===== src/rtl/mem_arb_pkg.sv =====
// Shared definitions for the instruction/data memory arbiter: FSM encoding,
// requester IDs and the full-word byte-enable constant.
package mem_arb_pkg;

  typedef enum logic [1:0] {
    IDLE   = 2'd0,
    ACCESS = 2'd1,
    DONE   = 2'd2
  } state_e;

  localparam logic REQ_I = 1'b0;
  localparam logic REQ_D = 1'b1;

  localparam logic [3:0] BE_ALL = 4'b1111;

endpackage


===== src/rtl/mem_wait_timer.sv =====
// Loadable 4-bit down-counter that paces each memory access; it parks at 0
// and reports zero so the arbiter knows when the memory data is valid.
module mem_wait_timer (
  input  logic       clk,
  input  logic       rst,
  input  logic       load,
  input  logic [3:0] value,
  output logic       zero
);

  logic [3:0] count_q, count_d;

  always_comb begin
    count_d = count_q;
    if (load) begin
      count_d = value;
    end else if (count_q != 4'd0) begin
      count_d = count_q - 4'd1;
    end
  end

  // NOTE: sequential state uses non-blocking assignments only, so every flop samples pre-edge values.
  always_ff @(posedge clk or posedge rst) begin
    if (rst) begin
      count_q <= 4'd0;
    end else begin
      count_q <= count_d;
    end
  end

  assign zero = (count_q == 4'd0);

endmodule


===== src/rtl/mem_arbiter.sv =====
// Shares one single-port word memory between instruction fetch and data
// ports: data-priority arbitration with a streak limit, programmable wait states.
module mem_arbiter
  import mem_arb_pkg::*;
#(
  parameter int ADDR_W      = 20,
  parameter int DATA_W      = 32,
  parameter int WAIT_CYCLES = 2,
  parameter int MAX_STREAK  = 4
) (
  input  logic              clk,
  input  logic              rst,
  input  logic              i_req,
  input  logic [ADDR_W-1:0] i_addr,
  output logic              i_ack,
  output logic [DATA_W-1:0] i_rdata,
  input  logic              d_req,
  input  logic              d_we,
  input  logic [3:0]        d_be,
  input  logic [ADDR_W-1:0] d_addr,
  input  logic [DATA_W-1:0] d_wdata,
  output logic              d_ack,
  output logic [DATA_W-1:0] d_rdata,
  output logic              mem_ce,
  output logic              mem_we,
  output logic [3:0]        mem_be,
  output logic [ADDR_W-1:0] mem_addr,
  output logic [DATA_W-1:0] mem_wdata,
  input  logic [DATA_W-1:0] mem_rdata
);

  localparam int STREAK_W = $clog2(MAX_STREAK + 1);
  localparam logic [STREAK_W-1:0] STREAK_MAX = STREAK_W'(MAX_STREAK);

  state_e              state_q, state_d;
  logic                win_q, win_d;
  logic [STREAK_W-1:0] streak_q, streak_d;
  logic                mem_ce_q, mem_ce_d, mem_we_q, mem_we_d;
  logic [3:0]          mem_be_q, mem_be_d;
  logic [ADDR_W-1:0]   mem_addr_q, mem_addr_d;
  logic [DATA_W-1:0]   mem_wdata_q, mem_wdata_d;
  logic                i_ack_q, i_ack_d, d_ack_q, d_ack_d;
  logic [DATA_W-1:0]   i_rdata_q, i_rdata_d, d_rdata_q, d_rdata_d;
  logic                timer_load, timer_zero, any_req, pick_i;

  mem_wait_timer u_timer (
    .clk   (clk),
    .rst   (rst),
    .load  (timer_load),
    .value (4'(WAIT_CYCLES)),
    .zero  (timer_zero)
  );

  assign any_req = i_req | d_req;
  // Instruction wins only when it is actually requesting and data either is
  // absent or has used up its streak allowance.
  assign pick_i  = i_req & (~d_req | (streak_q == STREAK_MAX));

  always_ff @(posedge clk or posedge rst) begin
    if (rst) begin
      state_q     <= IDLE;
      win_q       <= REQ_I;
      streak_q    <= '0;
      mem_ce_q    <= 1'b0;
      mem_we_q    <= 1'b0;
      mem_be_q    <= 4'b0000;
      mem_addr_q  <= '0;
      mem_wdata_q <= '0;
      i_ack_q     <= 1'b0;
      d_ack_q     <= 1'b0;
      i_rdata_q   <= '0;
      d_rdata_q   <= '0;
    end else begin
      state_q     <= state_d;
      win_q       <= win_d;
      streak_q    <= streak_d;
      mem_ce_q    <= mem_ce_d;
      mem_we_q    <= mem_we_d;
      mem_be_q    <= mem_be_d;
      mem_addr_q  <= mem_addr_d;
      mem_wdata_q <= mem_wdata_d;
      i_ack_q     <= i_ack_d;
      d_ack_q     <= d_ack_d;
      i_rdata_q   <= i_rdata_d;
      d_rdata_q   <= d_rdata_d;
    end
  end

  always_comb begin
    state_d = state_q;
    unique case (state_q)
      IDLE:    if (any_req) state_d = ACCESS;
      ACCESS:  if (timer_zero) state_d = DONE;
      DONE:    state_d = IDLE;
      default: state_d = IDLE;
    endcase
  end

  // NOTE: every signal gets a default before the case so no path leaves one unassigned (no latches).
  always_comb begin
    win_d       = win_q;
    streak_d    = streak_q;
    mem_ce_d    = mem_ce_q;
    mem_we_d    = mem_we_q;
    mem_be_d    = mem_be_q;
    mem_addr_d  = mem_addr_q;
    mem_wdata_d = mem_wdata_q;
    i_ack_d     = 1'b0;
    d_ack_d     = 1'b0;
    i_rdata_d   = i_rdata_q;
    d_rdata_d   = d_rdata_q;
    timer_load  = 1'b0;
    unique case (state_q)
      IDLE: begin
        if (!i_req) streak_d = '0;
        if (any_req) begin
          timer_load = 1'b1;
          mem_ce_d   = 1'b1;
          if (pick_i) begin
            win_d      = REQ_I;
            mem_addr_d = i_addr;
            mem_we_d   = 1'b0;
            mem_be_d   = BE_ALL;
            streak_d   = '0;
          end else begin
            win_d       = REQ_D;
            mem_addr_d  = d_addr;
            mem_we_d    = d_we;
            mem_be_d    = d_be;
            mem_wdata_d = d_wdata;
            if (i_req && streak_q != STREAK_MAX) streak_d = streak_q + STREAK_W'(1);
          end
        end
      end
      ACCESS: begin
        if (timer_zero) begin
          mem_ce_d = 1'b0;
          mem_we_d = 1'b0;
          mem_be_d = 4'b0000;
          if (win_q == REQ_I) begin
            i_ack_d   = 1'b1;
            i_rdata_d = mem_rdata;
          end else begin
            d_ack_d = 1'b1;
            if (!mem_we_q) d_rdata_d = mem_rdata;
          end
        end
      end
      default: ;
    endcase
  end

  assign i_ack     = i_ack_q;
  assign d_ack     = d_ack_q;
  assign i_rdata   = i_rdata_q;
  assign d_rdata   = d_rdata_q;
  assign mem_ce    = mem_ce_q;
  assign mem_we    = mem_we_q;
  assign mem_be    = mem_be_q;
  assign mem_addr  = mem_addr_q;
  assign mem_wdata = mem_wdata_q;

endmodule

===== config.mk =====
export PLATFORM = ihp-sg13g2
export DESIGN_NAME = mem_arbiter
export DESIGN_NICKNAME = d
export VERILOG_FILES = /design/src/rtl/mem_arb_pkg.sv /design/src/rtl/mem_wait_timer.sv /design/src/rtl/mem_arbiter.sv
export SDC_FILE = /design/constraint.sdc
export NUM_CORES = 1
export LEC_CHECK = 0
export ABC_CLOCK_PERIOD_IN_PS = 6980
export BUFFER_PORTS_ARGS = -buffer_cell sg13g2_buf_2
export CAP_MARGIN = 20
export CELL_PAD_IN_SITES_DETAIL_PLACEMENT = 1
export CELL_PAD_IN_SITES_GLOBAL_PLACEMENT = 1
export CORE_UTILIZATION = 25
export DETAILED_ROUTE_END_ITERATION = 10
export GPL_ROUTABILITY_DRIVEN = 0
export GPL_TIMING_DRIVEN = 1
export PLACE_DENSITY = 0.62
export SLEW_MARGIN = 20
export SYNTH_ARGS = -nofsm -noshare
export SYNTH_HDL_FRONTEND = slang
export SYNTH_SLANG_ARGS = --single-unit

===== constraint.sdc =====
create_clock -name clk -period 6.98 [get_ports clk]
set_clock_uncertainty 0.15 [all_clocks]
set_input_delay 1.396 -clock clk [delete_from_list [all_inputs] [get_ports clk]]
set_output_delay 1.396 -clock clk [all_outputs]
set_load 0.03 [all_outputs]

===== ihp-sg13g2_excerpts/config.mk =====
# Some lines of ihp-sg13g2/config.mk
# The design's config.mk overrides what is set with ?=.
export DONT_USE_CELLS += \
sg13g2_lgcp_1 \
sg13g2_sighold \
sg13g2_slgcp_1 \
sg13g2_dfrbp_2
export MIN_ROUTING_LAYER    ?= Metal2
export MAX_ROUTING_LAYER    ?= Metal5

===== ihp-sg13g2_excerpts/tech.lef =====
# Some lines of ihp-sg13g2/lef/sg13g2_tech.lef
LAYER Metal2
  TYPE ROUTING ;
  DIRECTION VERTICAL ;
  PITCH 0.48 ;
  WIDTH 0.20 ;
END Metal2
LAYER Metal3
  TYPE ROUTING ;
  DIRECTION HORIZONTAL ;
  PITCH 0.42 ;
  WIDTH 0.20 ;
END Metal3
LAYER Metal4
  TYPE ROUTING ;
  DIRECTION VERTICAL ;
  PITCH 0.48 ;
  WIDTH 0.20 ;
END Metal4
LAYER Metal5
  TYPE ROUTING ;
  DIRECTION HORIZONTAL ;
  PITCH 0.42 ;
  WIDTH 0.20 ;
END Metal5
# Some lines of ihp-sg13g2/lef/sg13g2_stdcell.lef
SITE CoreSite
  CLASS CORE ;
  SIZE 0.48 BY 3.78 ;
END CoreSite

===== ihp-sg13g2_excerpts/setRC.tcl =====
# Some lines of ihp-sg13g2/setRC.tcl
# kohm/um and pF/um, for estimates until the routed wires are extracted.
set_layer_rc -layer Metal2 -resistance 2.53519E-03 -capacitance 1.69121E-04
set_layer_rc -layer Metal3 -resistance 1.54329E-03 -capacitance 1.82832E-04
set_layer_rc -layer Metal4 -resistance 6.31424E-04 -capacitance 1.66454E-04
set_layer_rc -layer Metal5 -resistance 6.84051E-04 -capacitance 8.57431E-05
set_wire_rc -signal -resistance 2.07259E-03 -capacitance 1.73072E-04
set_wire_rc -clock -resistance 2.48603E-03 -capacitance 1.44812E-04

===== ihp-sg13g2_excerpts/cells.lib =====
/* Parts of the Liberty data used for synthesis and timing (excerpt, values as in the source). It
   holds, for a selection of cell families, the type with the most total area after synthesis of run
   1. Some cells of the worst setup path after synthesis of run 1 are included. Delay tables are
   given for some arcs of that path. Of an arc's conditions, only those that set its delay on the
   path are kept. The other tables are samples, cut to their first index points. Other cells,
   attributes and tables are omitted. */
/* ihp-sg13g2/lib/sg13g2_stdcell_typ_1p20V_25C.lib */
library (sg13g2_stdcell_typ_1p20V_25C) {
  delay_model : table_lookup;
  capacitive_load_unit (1,pf);
  leakage_power_unit : "1pW";
  time_unit : "1ns";
  voltage_unit : "1V";
  nom_temperature : 25;
  nom_voltage : 1.2;
  operating_conditions (sg13g2_stdcell_typ_1p20V_25C) {
    process : 1;
    temperature : 25;
    voltage : 1.2;
  }
  lu_table_template (TIMING_DELAY_7x7ds1) {
    variable_1 : input_net_transition;
    variable_2 : total_output_net_capacitance;
  }
  power_lut_template (passive_POWER_7x1ds1) {
    variable_1 : input_transition_time;
  }
  cell (sg13g2_a21o_1) {
    area : 12.7008;
    pin (X) {
      direction : "output";
      function : "((A1*A2)+B1)";
      timing () {
        related_pin : "A2";
        timing_sense : positive_unate;
        timing_type : combinational;
        when : "!B1";
        cell_fall (TIMING_DELAY_7x7ds1) {
          index_1 ("0.0186, 0.0966, 0.174, 0.3294, 0.6408, 1.263, 2.5074");
          index_2 ("0.001, 0.0234, 0.039, 0.0648, 0.108, 0.18, 0.3");
          values ( \
            "0.100553, 0.165033, 0.201213, 0.259171, 0.355489, 0.515701, 0.782203", \
            "0.131804, 0.196942, 0.23306, 0.291116, 0.387456, 0.548023, 0.814058", \
            "0.153553, 0.220067, 0.256482, 0.31468, 0.411171, 0.57123, 0.837844", \
            "0.18601, 0.25557, 0.292401, 0.350942, 0.447564, 0.607951, 0.87445", \
            "0.229472, 0.306266, 0.343796, 0.40263, 0.499519, 0.660145, 0.926723", \
            "0.282862, 0.371853, 0.412092, 0.472445, 0.56862, 0.728643, 0.996356", \
            "0.351107, 0.459021, 0.503041, 0.567354, 0.664991, 0.826321, 1.09324" \
          );
        }
      }
    }
    pin (A1) {
      direction : "input";
      capacitance : 0.00271758;
      rise_capacitance : 0.00270998;
      fall_capacitance : 0.00272519;
    }
    pin (A2) {
      direction : "input";
      capacitance : 0.00280734;
      rise_capacitance : 0.00285139;
      fall_capacitance : 0.00276328;
    }
    pin (B1) {
      direction : "input";
      capacitance : 0.00263163;
      rise_capacitance : 0.00269596;
      fall_capacitance : 0.00256731;
    }
  }
  cell (sg13g2_a21oi_1) {
    area : 9.072;
    cell_leakage_power : 114.477;
    pin (Y) {
      direction : "output";
      function : "!((A1*A2)+B1)";
    }
    pin (A1) {
      direction : "input";
      capacitance : 0.00301392;
      rise_capacitance : 0.00298592;
      fall_capacitance : 0.00304192;
    }
    pin (A2) {
      direction : "input";
      capacitance : 0.00304949;
      rise_capacitance : 0.00309582;
      fall_capacitance : 0.00300316;
    }
    pin (B1) {
      direction : "input";
      capacitance : 0.00287829;
      rise_capacitance : 0.0029488;
      fall_capacitance : 0.00280779;
    }
  }
  cell (sg13g2_dfrbpq_1) {
    area : 48.9888;
    cell_leakage_power : 510.516;
    pin (Q) {
      direction : "output";
      function : "IQ";
    }
    pin (CLK) {
      direction : "input";
      capacitance : 0.00276968;
      rise_capacitance : 0.00296935;
      fall_capacitance : 0.00253673;
      internal_power () {
        rise_power (passive_POWER_7x1ds1) {
          index_1 ("0.0186, 0.0966");
          values ( \
            "0.0110468, 0.0106605" \
          );
        }
      }
    }
    pin (D) {
      direction : "input";
      capacitance : 0.00141962;
      rise_capacitance : 0.00140953;
      fall_capacitance : 0.00142972;
    }
    pin (RESET_B) {
      direction : "input";
      capacitance : 0.00508666;
      rise_capacitance : 0.00509659;
      fall_capacitance : 0.00507838;
    }
    ff (IQ,IQN) {
      clear : "RESET_B'";
      clocked_on : "CLK";
      next_state : "D";
    }
  }
  cell (sg13g2_mux2_1) {
    area : 18.144;
    cell_leakage_power : 246.339;
    pin (X) {
      direction : "output";
      function : "(!S*A0)+(S*A1)";
      timing () {
        related_pin : "S";
        timing_sense : negative_unate;
        timing_type : combinational;
        when : "(A0 * !A1)";
        cell_fall (TIMING_DELAY_7x7ds1) {
          index_1 ("0.0186, 0.0966, 0.174, 0.3294, 0.6408, 1.263, 2.5074");
          index_2 ("0.001, 0.0234, 0.039, 0.0648, 0.108, 0.18, 0.3");
          values ( \
            "0.138607, 0.204684, 0.240811, 0.299048, 0.395457, 0.555442, 0.821987", \
            "0.171992, 0.237997, 0.274246, 0.332492, 0.428918, 0.58914, 0.855724", \
            "0.193266, 0.259153, 0.295551, 0.353757, 0.450214, 0.610351, 0.876965", \
            "0.223782, 0.289763, 0.326061, 0.384371, 0.480781, 0.640974, 0.90745", \
            "0.268417, 0.334422, 0.370815, 0.429111, 0.525507, 0.685743, 0.952196", \
            "0.330238, 0.396961, 0.433315, 0.491585, 0.588106, 0.748273, 1.01484", \
            "0.412935, 0.481315, 0.517845, 0.576458, 0.672935, 0.833431, 1.0999" \
          );
        }
      }
    }
    pin (A0) {
      direction : "input";
      capacitance : 0.00278055;
      rise_capacitance : 0.00282301;
      fall_capacitance : 0.00273808;
    }
    pin (A1) {
      direction : "input";
      capacitance : 0.00288461;
      rise_capacitance : 0.0029269;
      fall_capacitance : 0.00284232;
    }
    pin (S) {
      direction : "input";
      capacitance : 0.00505031;
      rise_capacitance : 0.00509659;
      fall_capacitance : 0.00500403;
    }
  }
  cell (sg13g2_nor2b_1) {
    area : 9.072;
    pin (Y) {
      direction : "output";
      function : "!(A+!B_N)";
      timing () {
        related_pin : "B_N";
        timing_sense : positive_unate;
        timing_type : combinational;
        cell_fall (TIMING_DELAY_7x7ds1) {
          index_1 ("0.0186, 0.0966, 0.174, 0.3294, 0.6408, 1.263, 2.5074");
          index_2 ("0.001, 0.0234, 0.039, 0.0648, 0.108, 0.18, 0.3");
          values ( \
            "0.0589287, 0.112919, 0.147915, 0.205441, 0.3015, 0.46138, 0.72774", \
            "0.0923238, 0.147495, 0.182569, 0.240117, 0.336242, 0.49602, 0.762228", \
            "0.113054, 0.169206, 0.204346, 0.261917, 0.358008, 0.517771, 0.78403", \
            "0.141796, 0.200574, 0.23575, 0.293502, 0.38953, 0.549345, 0.81555", \
            "0.180153, 0.243676, 0.279303, 0.336598, 0.432651, 0.592597, 0.858562", \
            "0.227179, 0.300972, 0.337455, 0.394904, 0.490573, 0.650177, 0.915576", \
            "0.280666, 0.371576, 0.412031, 0.471462, 0.567971, 0.728887, 0.994759" \
          );
        }
      }
    }
    pin (A) {
      direction : "input";
      capacitance : 0.00292348;
      rise_capacitance : 0.00299738;
      fall_capacitance : 0.00284958;
    }
    pin (B_N) {
      direction : "input";
      capacitance : 0.00226593;
      rise_capacitance : 0.00229613;
      fall_capacitance : 0.00223574;
    }
  }
}

**Use of the excerpt's cells after synthesis of run 1**

Cells by type:

| cell | count | area (um^2) |
|---|---|---|
| dfrbpq_1 | 134 | 6564.5 |
| mux2_1 | 96 | 1741.8 |
| a21oi_1 | 26 | 235.9 |
| a21o_1 | 4 | 50.8 |
| nor2b_1 | 3 | 27.2 |
| other types (21) | 129 | 1175.0 |
| all cells | 392 | 9795.2 |

**Slew, load and delay along the worst setup path after synthesis of run 1**

Ideal clock, no wire load.

- Kind: input port to flip-flop
- Arrival at the input port: 1.3960 ns

Arcs:

| cell | arc | edge in and out | input transition (ns) | output load (pF) | cell delay (ns) |
|---|---|---|---|---|---|
| nor2b_1 | B_N to Y | fall to fall | 0.0000 | 0.0058 | 0.0624 |
| a21o_1 | A2 to X | fall to fall | 0.0417 | 0.0022 | 0.1134 |
| buf_1 | A to X | fall to fall | 0.0255 | 0.0219 | 0.1073 |
| nor2_2 | B to Y | fall to rise | 0.0756 | 0.0233 | 0.1237 |
| buf_2 | A to X | rise to rise | 0.1178 | 0.0510 | 0.1776 |
| mux2_1 | S to X | rise to fall | 0.1132 | 0.0014 | 0.1778 |

- Arrival time: 2.1582 ns
- Data required time: 6.7076 ns
- Setup slack: 4.5494 ns

==> results.yml, run 1 <==
route:
  drt_wl_total_um: 25500
  wl_metal4_um: 131
  wl_metal2_um: 14000
  dr.pass1.iters: 4
  route.detailed.drc: 0
  ant_nets: 0
  vias: 4057
  drt-initial-drc-count: 158
  post_drt_wl_per_cell_um: 36.1
  metal3_length_um: 11400
  vias_per_cell: 5.73
worst_setup_path:
  cp-end-kind: "register"
  r2r_start: "u_timer.count_q[0]"
  rr_worst_depth: 6
  worstPathMaxFanout: 8
  r2r-end: "d_rdata[5]"
  cp_data_arrival_time_ps: 2760
  required_ps: 7070
  critPathKind: "in2reg"
  start_kind: "input pin"
  rrSetupSlack_ps: 5030
floorplanning:
  start_util_pct: 25.8
  die_h_um: 233
  dieArea_um2: 54300
  core-area_um2: 38000
  die_x_um: 233
  pin_count: 237
  taps: 0
  row_count: 51
clocking:
  clk_pin_slew_ps: 20
  cts.sinks: 134
  ctsResizeCount: 0
  ctsHtreeMaxLevel: 5
  cts_made_buffers: 49
  cts-root-buf: "buf_8"
  cts_buffer_depth: 3
  cts_setup_buffers: 0
  tritoncts: "built"
  ctsHoldBuffers: 0
  worstSkewPairLatency_ps: 360
run_status:
  violations: "fanout limit"
  status: "finished with violations"
synth:
  synth_area_um2: 9800
  synth_cell_types: 26
  yosys-top-cells-count: "dfrbpq_1, mux2_1, a21oi_1"
  synth_comb_area_leader: "multiplexers"
  synth_compound_area_share_pct: 5.70
  synth_mux_area_share_pct: 17.8
  yosysWarnings: 1
  yosysMostFrequentCell: "dfrbpq_1"
  yosys.area_share.simple_pct: 5.33
  ys.flop_type: "dfrbpq_1"
  syn_avg_cell_area_um2: 25.0
  ys_ff_latch: 134
  synth.top_cells.by_area: "dfrbpq_1, mux2_1, a21oi_1"
  synthXorXnorAreaFrac_pct: 0.148
  post-synth-top-area-cell: "dfrbpq_1"
  syn_nets: 505
  synth-seq-area-share_pct: 67.0
  synthCells: 392
  synth.top_cell.area_share_pct: 67.0
run:
  max-cap-violations: 0
hold_path:
  worstHoldPathCells: 2
  hold_start: "mem_addr[12]"
  hold_class: "reg2reg"
  holdPathEnd: "mem_addr[12]"
timing:
  setup_viol: 0
  tns_ps: 0
  maxSlewViolCount: 0
  slew_headroom_pct: 84.6
  clock.fmax_mhz: 375
  tightest_slew_ps: 386
  rsz0062_at_grt: "no"
  drv_fanout: 1
  post-route-period-util_pct: 38.2
  finalHoldViolCount: 0
  fin_crit_ps: 2670
global_route:
  grt_start_max_net_pins: 17
  antenna_found_initial: 0
  grt.overflow.total: 0
  grt_pass1_wl_um: 37600
  grt_pass1_vias: 4694
  groute.usage.overall_pct: 6.21
layout:
  utilization_pct: 35.6
  fin_nets: 817
  drive_gt1_share_pct: 41.0
  antenna_cells: 0
  finish.instance_area_um2: 13500
  syn_to_final_growth_pct: 38.3
pwr:
  ir_drop_v: 0.00535
  powerDensity_nw_per_um2: 276
  p_leak_nw: 1580
place:
  hpwl_um: 20300
  portBuffers: 236
  place_area_um2: 12000
==> metal layers <==
metal   up-vias  share of wire (%)  global-route usage [%]
Metal5        -                  0                       0
Metal4        0               0.51                       0
Metal3       14                 45                    9.89
Metal2     1935                 55                    15.5
Metal1     2108                  -                       -
==> cell type report <==
| type | instances | area [um2] |
|---|---|---|
| Clock inverter | 6 | 32.7 |
| Inverter | 24 | 131 |
| Clock buffer | 49 | 1500 |
| Multi-Input combinational cell | 213 | 2840 |
| Sequential cell | 134 | 6560 |
| Timing Repair Buffer | 282 | 2470 |
| Fill cell | 2551 | 24500 |
==> state kept, by name, indices dropped and copies added, names as in the netlist, 2 cells and up <==
register         cells
state_q              2
u_timer.count_q      4
d_rdata             32
i_rdata             32
streak_q             3
mem_addr            20
mem_be               4
mem_wdata           32
==> cells in the final DEF (no fill, tap or decap), types with 2 or more instances in the layout <==
master,Yosys,final
and3_1,2,2
nand2_1,24,24
nor2b_1,3,3
nor2_2,2,2
nor2_1,10,10
buf_2,3,236
a21oi_1,26,26
nand2b_1,4,4
buf_1,11,46
dfrbpq_1,134,134
buf_8,6,33
nor3_1,6,6
a21o_1,4,4
o21ai_1,6,6
inv_1,24,30
a22oi_1,20,20
nand3_1,3,3
mux2_1,96,96
buf_16,0,16
==> power breakdown <==
group	internal (mW)	switching, mW	total [mW]
Combinational	0.454	0.637	1.09
Sequential	1.55	0.134	1.69
Clock	0.681	0.281	0.963
==> worst max-delay path by stage <==
stage,startpoint,endpoint,slack [ps]
2_1_floorplan,rst,d_ack,2940
3_3_place_gp,i_req,mem_wdata[17],3980
3_5_place_dp,i_req,mem_wdata[16],3900
4_1_cts,i_req,mem_wdata[16],4310
5_1_grt,i_req,mem_wdata[14],4190
6_report,i_req,mem_wdata[16],4310
==> worst max-delay path: stages <==
cell and delay (ps):
buf_2 70, nor2_1 50, nand2b_1 210, nor2_2 290, buf_1 270, buf_1 250, mux2_1 210
==> metrics by stage <==
step                      worst slack, ps  std cells  hold slack, ps  power, mW
after floorplan                      2940        392             118       2.38
after global placement               3980        653             130       2.77
after detailed placement             3900        653             142       2.80
after CTS                            4310        708             150       3.78
after global routing                 4190        708             168       3.91
final                                4310        708             149       3.74
==> cell families after synthesis <==
family | after synthesis
AO/OA/AOI/OAI | 56
XOR/XNOR | 1
buffers and inverters | 45
flip-flops | 134
multiplexers | 96
AND/OR/NAND/NOR | 60
(Power assumes the default switching activity.)
==> run 2: changes to the inputs <==
--- a/config.mk
+++ b/config.mk
@@ -5,7 +5,7 @@
 export SDC_FILE = /design/constraint.sdc
 export NUM_CORES = 1
 export LEC_CHECK = 0
-export ABC_CLOCK_PERIOD_IN_PS = 6980
+export ABC_CLOCK_PERIOD_IN_PS = 2460
 export BUFFER_PORTS_ARGS = -buffer_cell sg13g2_buf_2
 export CAP_MARGIN = 20
 export CELL_PAD_IN_SITES_DETAIL_PLACEMENT = 1
==> constraint.sdc (replaced) <==
create_clock -name clk -period 2.46 [get_ports clk]
set_clock_uncertainty 0.15 [all_clocks]
set_input_delay 0.492 -clock clk [delete_from_list [all_inputs] [get_ports clk]]
set_output_delay 0.492 -clock clk [all_outputs]
set_load 0.03 [all_outputs]
==> run 2 against run 1 <==
  * The flow still finishes with violations (fanout limit)
  * Final cell count rose by 1.3%
  * Flip-flop and latch count stayed put
  * Non-clock buffer count increased by 9
  * Count of clock-buffer cells in the layout unchanged
  * Power rose to 2.8 times the previous value
  * Clock power grew to 2.8 times the previous value
  * Global-route usage increased by 0.080 points
==> results.yml, run 2 (synthesized netlist as in run 1, its figures left out) <==
worst_setup_path:
  worstPathMaxFanout: 8
  path_cells: "nor2_1 > nand2b_1 > nor2_2 > buf_4 > buf_1 > mux2_1"
  cp_data_arrival_time_ps: 1920
  r2r_start: "state_q[0]"
  critPathSlowestCell: "nand2b_1"
  r2r-end: "mem_wdata[12]"
  rrSetupSlack_ps: 630
  critPathKind: "reg2reg"
  max_stage_delay_ps: 280
  rr_worst_depth: 6
  required_ps: 2550
  cp-end-kind: "register"
  start_kind: "register"
pwr:
  p_leak_nw: 1570
  powerDensity_nw_per_um2: 782
  design_power_total_mw: 10.7
  ir_drop_v: 0.0115
layout:
  syn_to_final_growth_pct: 39.1
  finish.instance_area_um2: 13600
  fin_nets: 826
  antenna_cells: 0
  utilization_pct: 35.8
  layout_common_cells: "buf_2, dfrbpq_1, mux2_1"
  mostFrequentLayoutCell: "buf_2"
  drive_gt1_share_pct: 41.3
clocking:
  cts-root-buf: "buf_8"
  ctsResizeCount: 0
  tritoncts: "built"
  ctsHtreeMaxLevel: 5
  worstSkewPairLatency_ps: 360
  cts_buffer_depth: 3
  ctsHoldBuffers: 0
  cts_setup_buffers: 0
  cts_made_buffers: 49
  clk_pin_slew_ps: 30
  cts.sinks: 134
floorplanning:
  start_util_pct: 25.8
  row_count: 51
  dieArea_um2: 54300
  die_x_um: 233
  pin_count: 237
  core-area_um2: 38000
  taps: 0
  die_h_um: 233
run_status:
  violations: "fanout limit"
  status: "finished with violations"
global_route:
  grt.overflow.total: 0
  grt_start_max_net_pins: 17
  groute.usage.overall_pct: 6.29
  antenna_found_initial: 0
  grt_pass1_wl_um: 38300
  grt_pass1_vias: 4764
route:
  wl_metal2_um: 13400
  post_drt_wl_per_cell_um: 36.1
  vias: 4117
  wl_metal4_um: 65
  drt_wl_total_um: 25900
  vias_per_cell: 5.74
  dr.pass1.iters: 4
  drt-initial-drc-count: 178
  metal3_length_um: 12500
  ant_nets: 0
  route.detailed.drc: 0
timing:
  clock.fmax_mhz: 546
  fin_crit_ps: 1830
  layout_setup_ws_ps: 630
  maxSlewViolCount: 0
  slew_headroom_pct: 82.7
  tns_ps: 0
  drv_fanout: 1
  finalHoldViolCount: 0
  setup_viol: 0
  post-route-period-util_pct: 74.4
  tightest_slew_ps: 434
  rsz0062_at_grt: "no"
place:
  pre_cts_ws_ps: 428
  hpwl_um: 20800
  portBuffers: 236
  place_area_um2: 12100
hold_path:
  hold_class: "in2reg"
  worstHoldPathCells: 3
  holdPathEnd: "mem_we"
  hold_start: "d_we"
run:
  max-cap-violations: 0
==> run 2: cell types whose count changed in the layout (fill, tap and decap cells not counted), sizes merged <==
cell  change
buf       +9
==> run 2: worst max path at each step <==
stage,cells past startpoint,start,endpoint
final,6,state_q[0],mem_wdata[12]
after global routing,6,state_q[0],mem_wdata[15]
after CTS,6,state_q[0],mem_wdata[12]
after detailed placement,7,i_req,mem_wdata[16]
after global placement,7,i_req,mem_wdata[16]
after floorplan,1,rst,d_ack
==> run 2: layout make-up <==
cell class / count / area, um2
Clock inverter: 6 / 32.7
Fill cell: 2586 / 24400
Multi-Input combinational cell: 213 / 2840
Inverter: 24 / 132
Timing Repair Buffer: 291 / 2550
Clock buffer: 49 / 1500
Sequential cell: 134 / 6560
==> run 2: metal layers <==
layer | vias to the layer above | GRT usage [%] | part of all wire (%)
Metal1 | 2116 | - | -
Metal2 | 1985 | 14.7 | 52
Metal3 | 16 | 10.8 | 48
Metal4 | 0 | 0 | 0.25
Metal5 | - | 0 | 0
==> run 2: through the flow <==
step	instances	hold slack, ps
2_1_floorplan	392	118
3_3_place_gp	662	127
3_5_place_dp	662	141
4_1_cts	717	127
5_1_grt	717	110
6_report	717	143
==> run 2: critical path, delay by kind of cell, from the launching register on <==
kind                   cells  cell delay, ps
and+or+nand+nor            3             740
muxes                      1             210
buffers and inverters      2             420
DFF                        1             190
==> run 2: where the power goes <==
part           internal, mW  switching [mW]  total, mW
clock                  1.93           0.801       2.73
combinational          1.30            1.83       3.13
sequential             4.41           0.382       4.79
total                  7.64            3.01       10.7
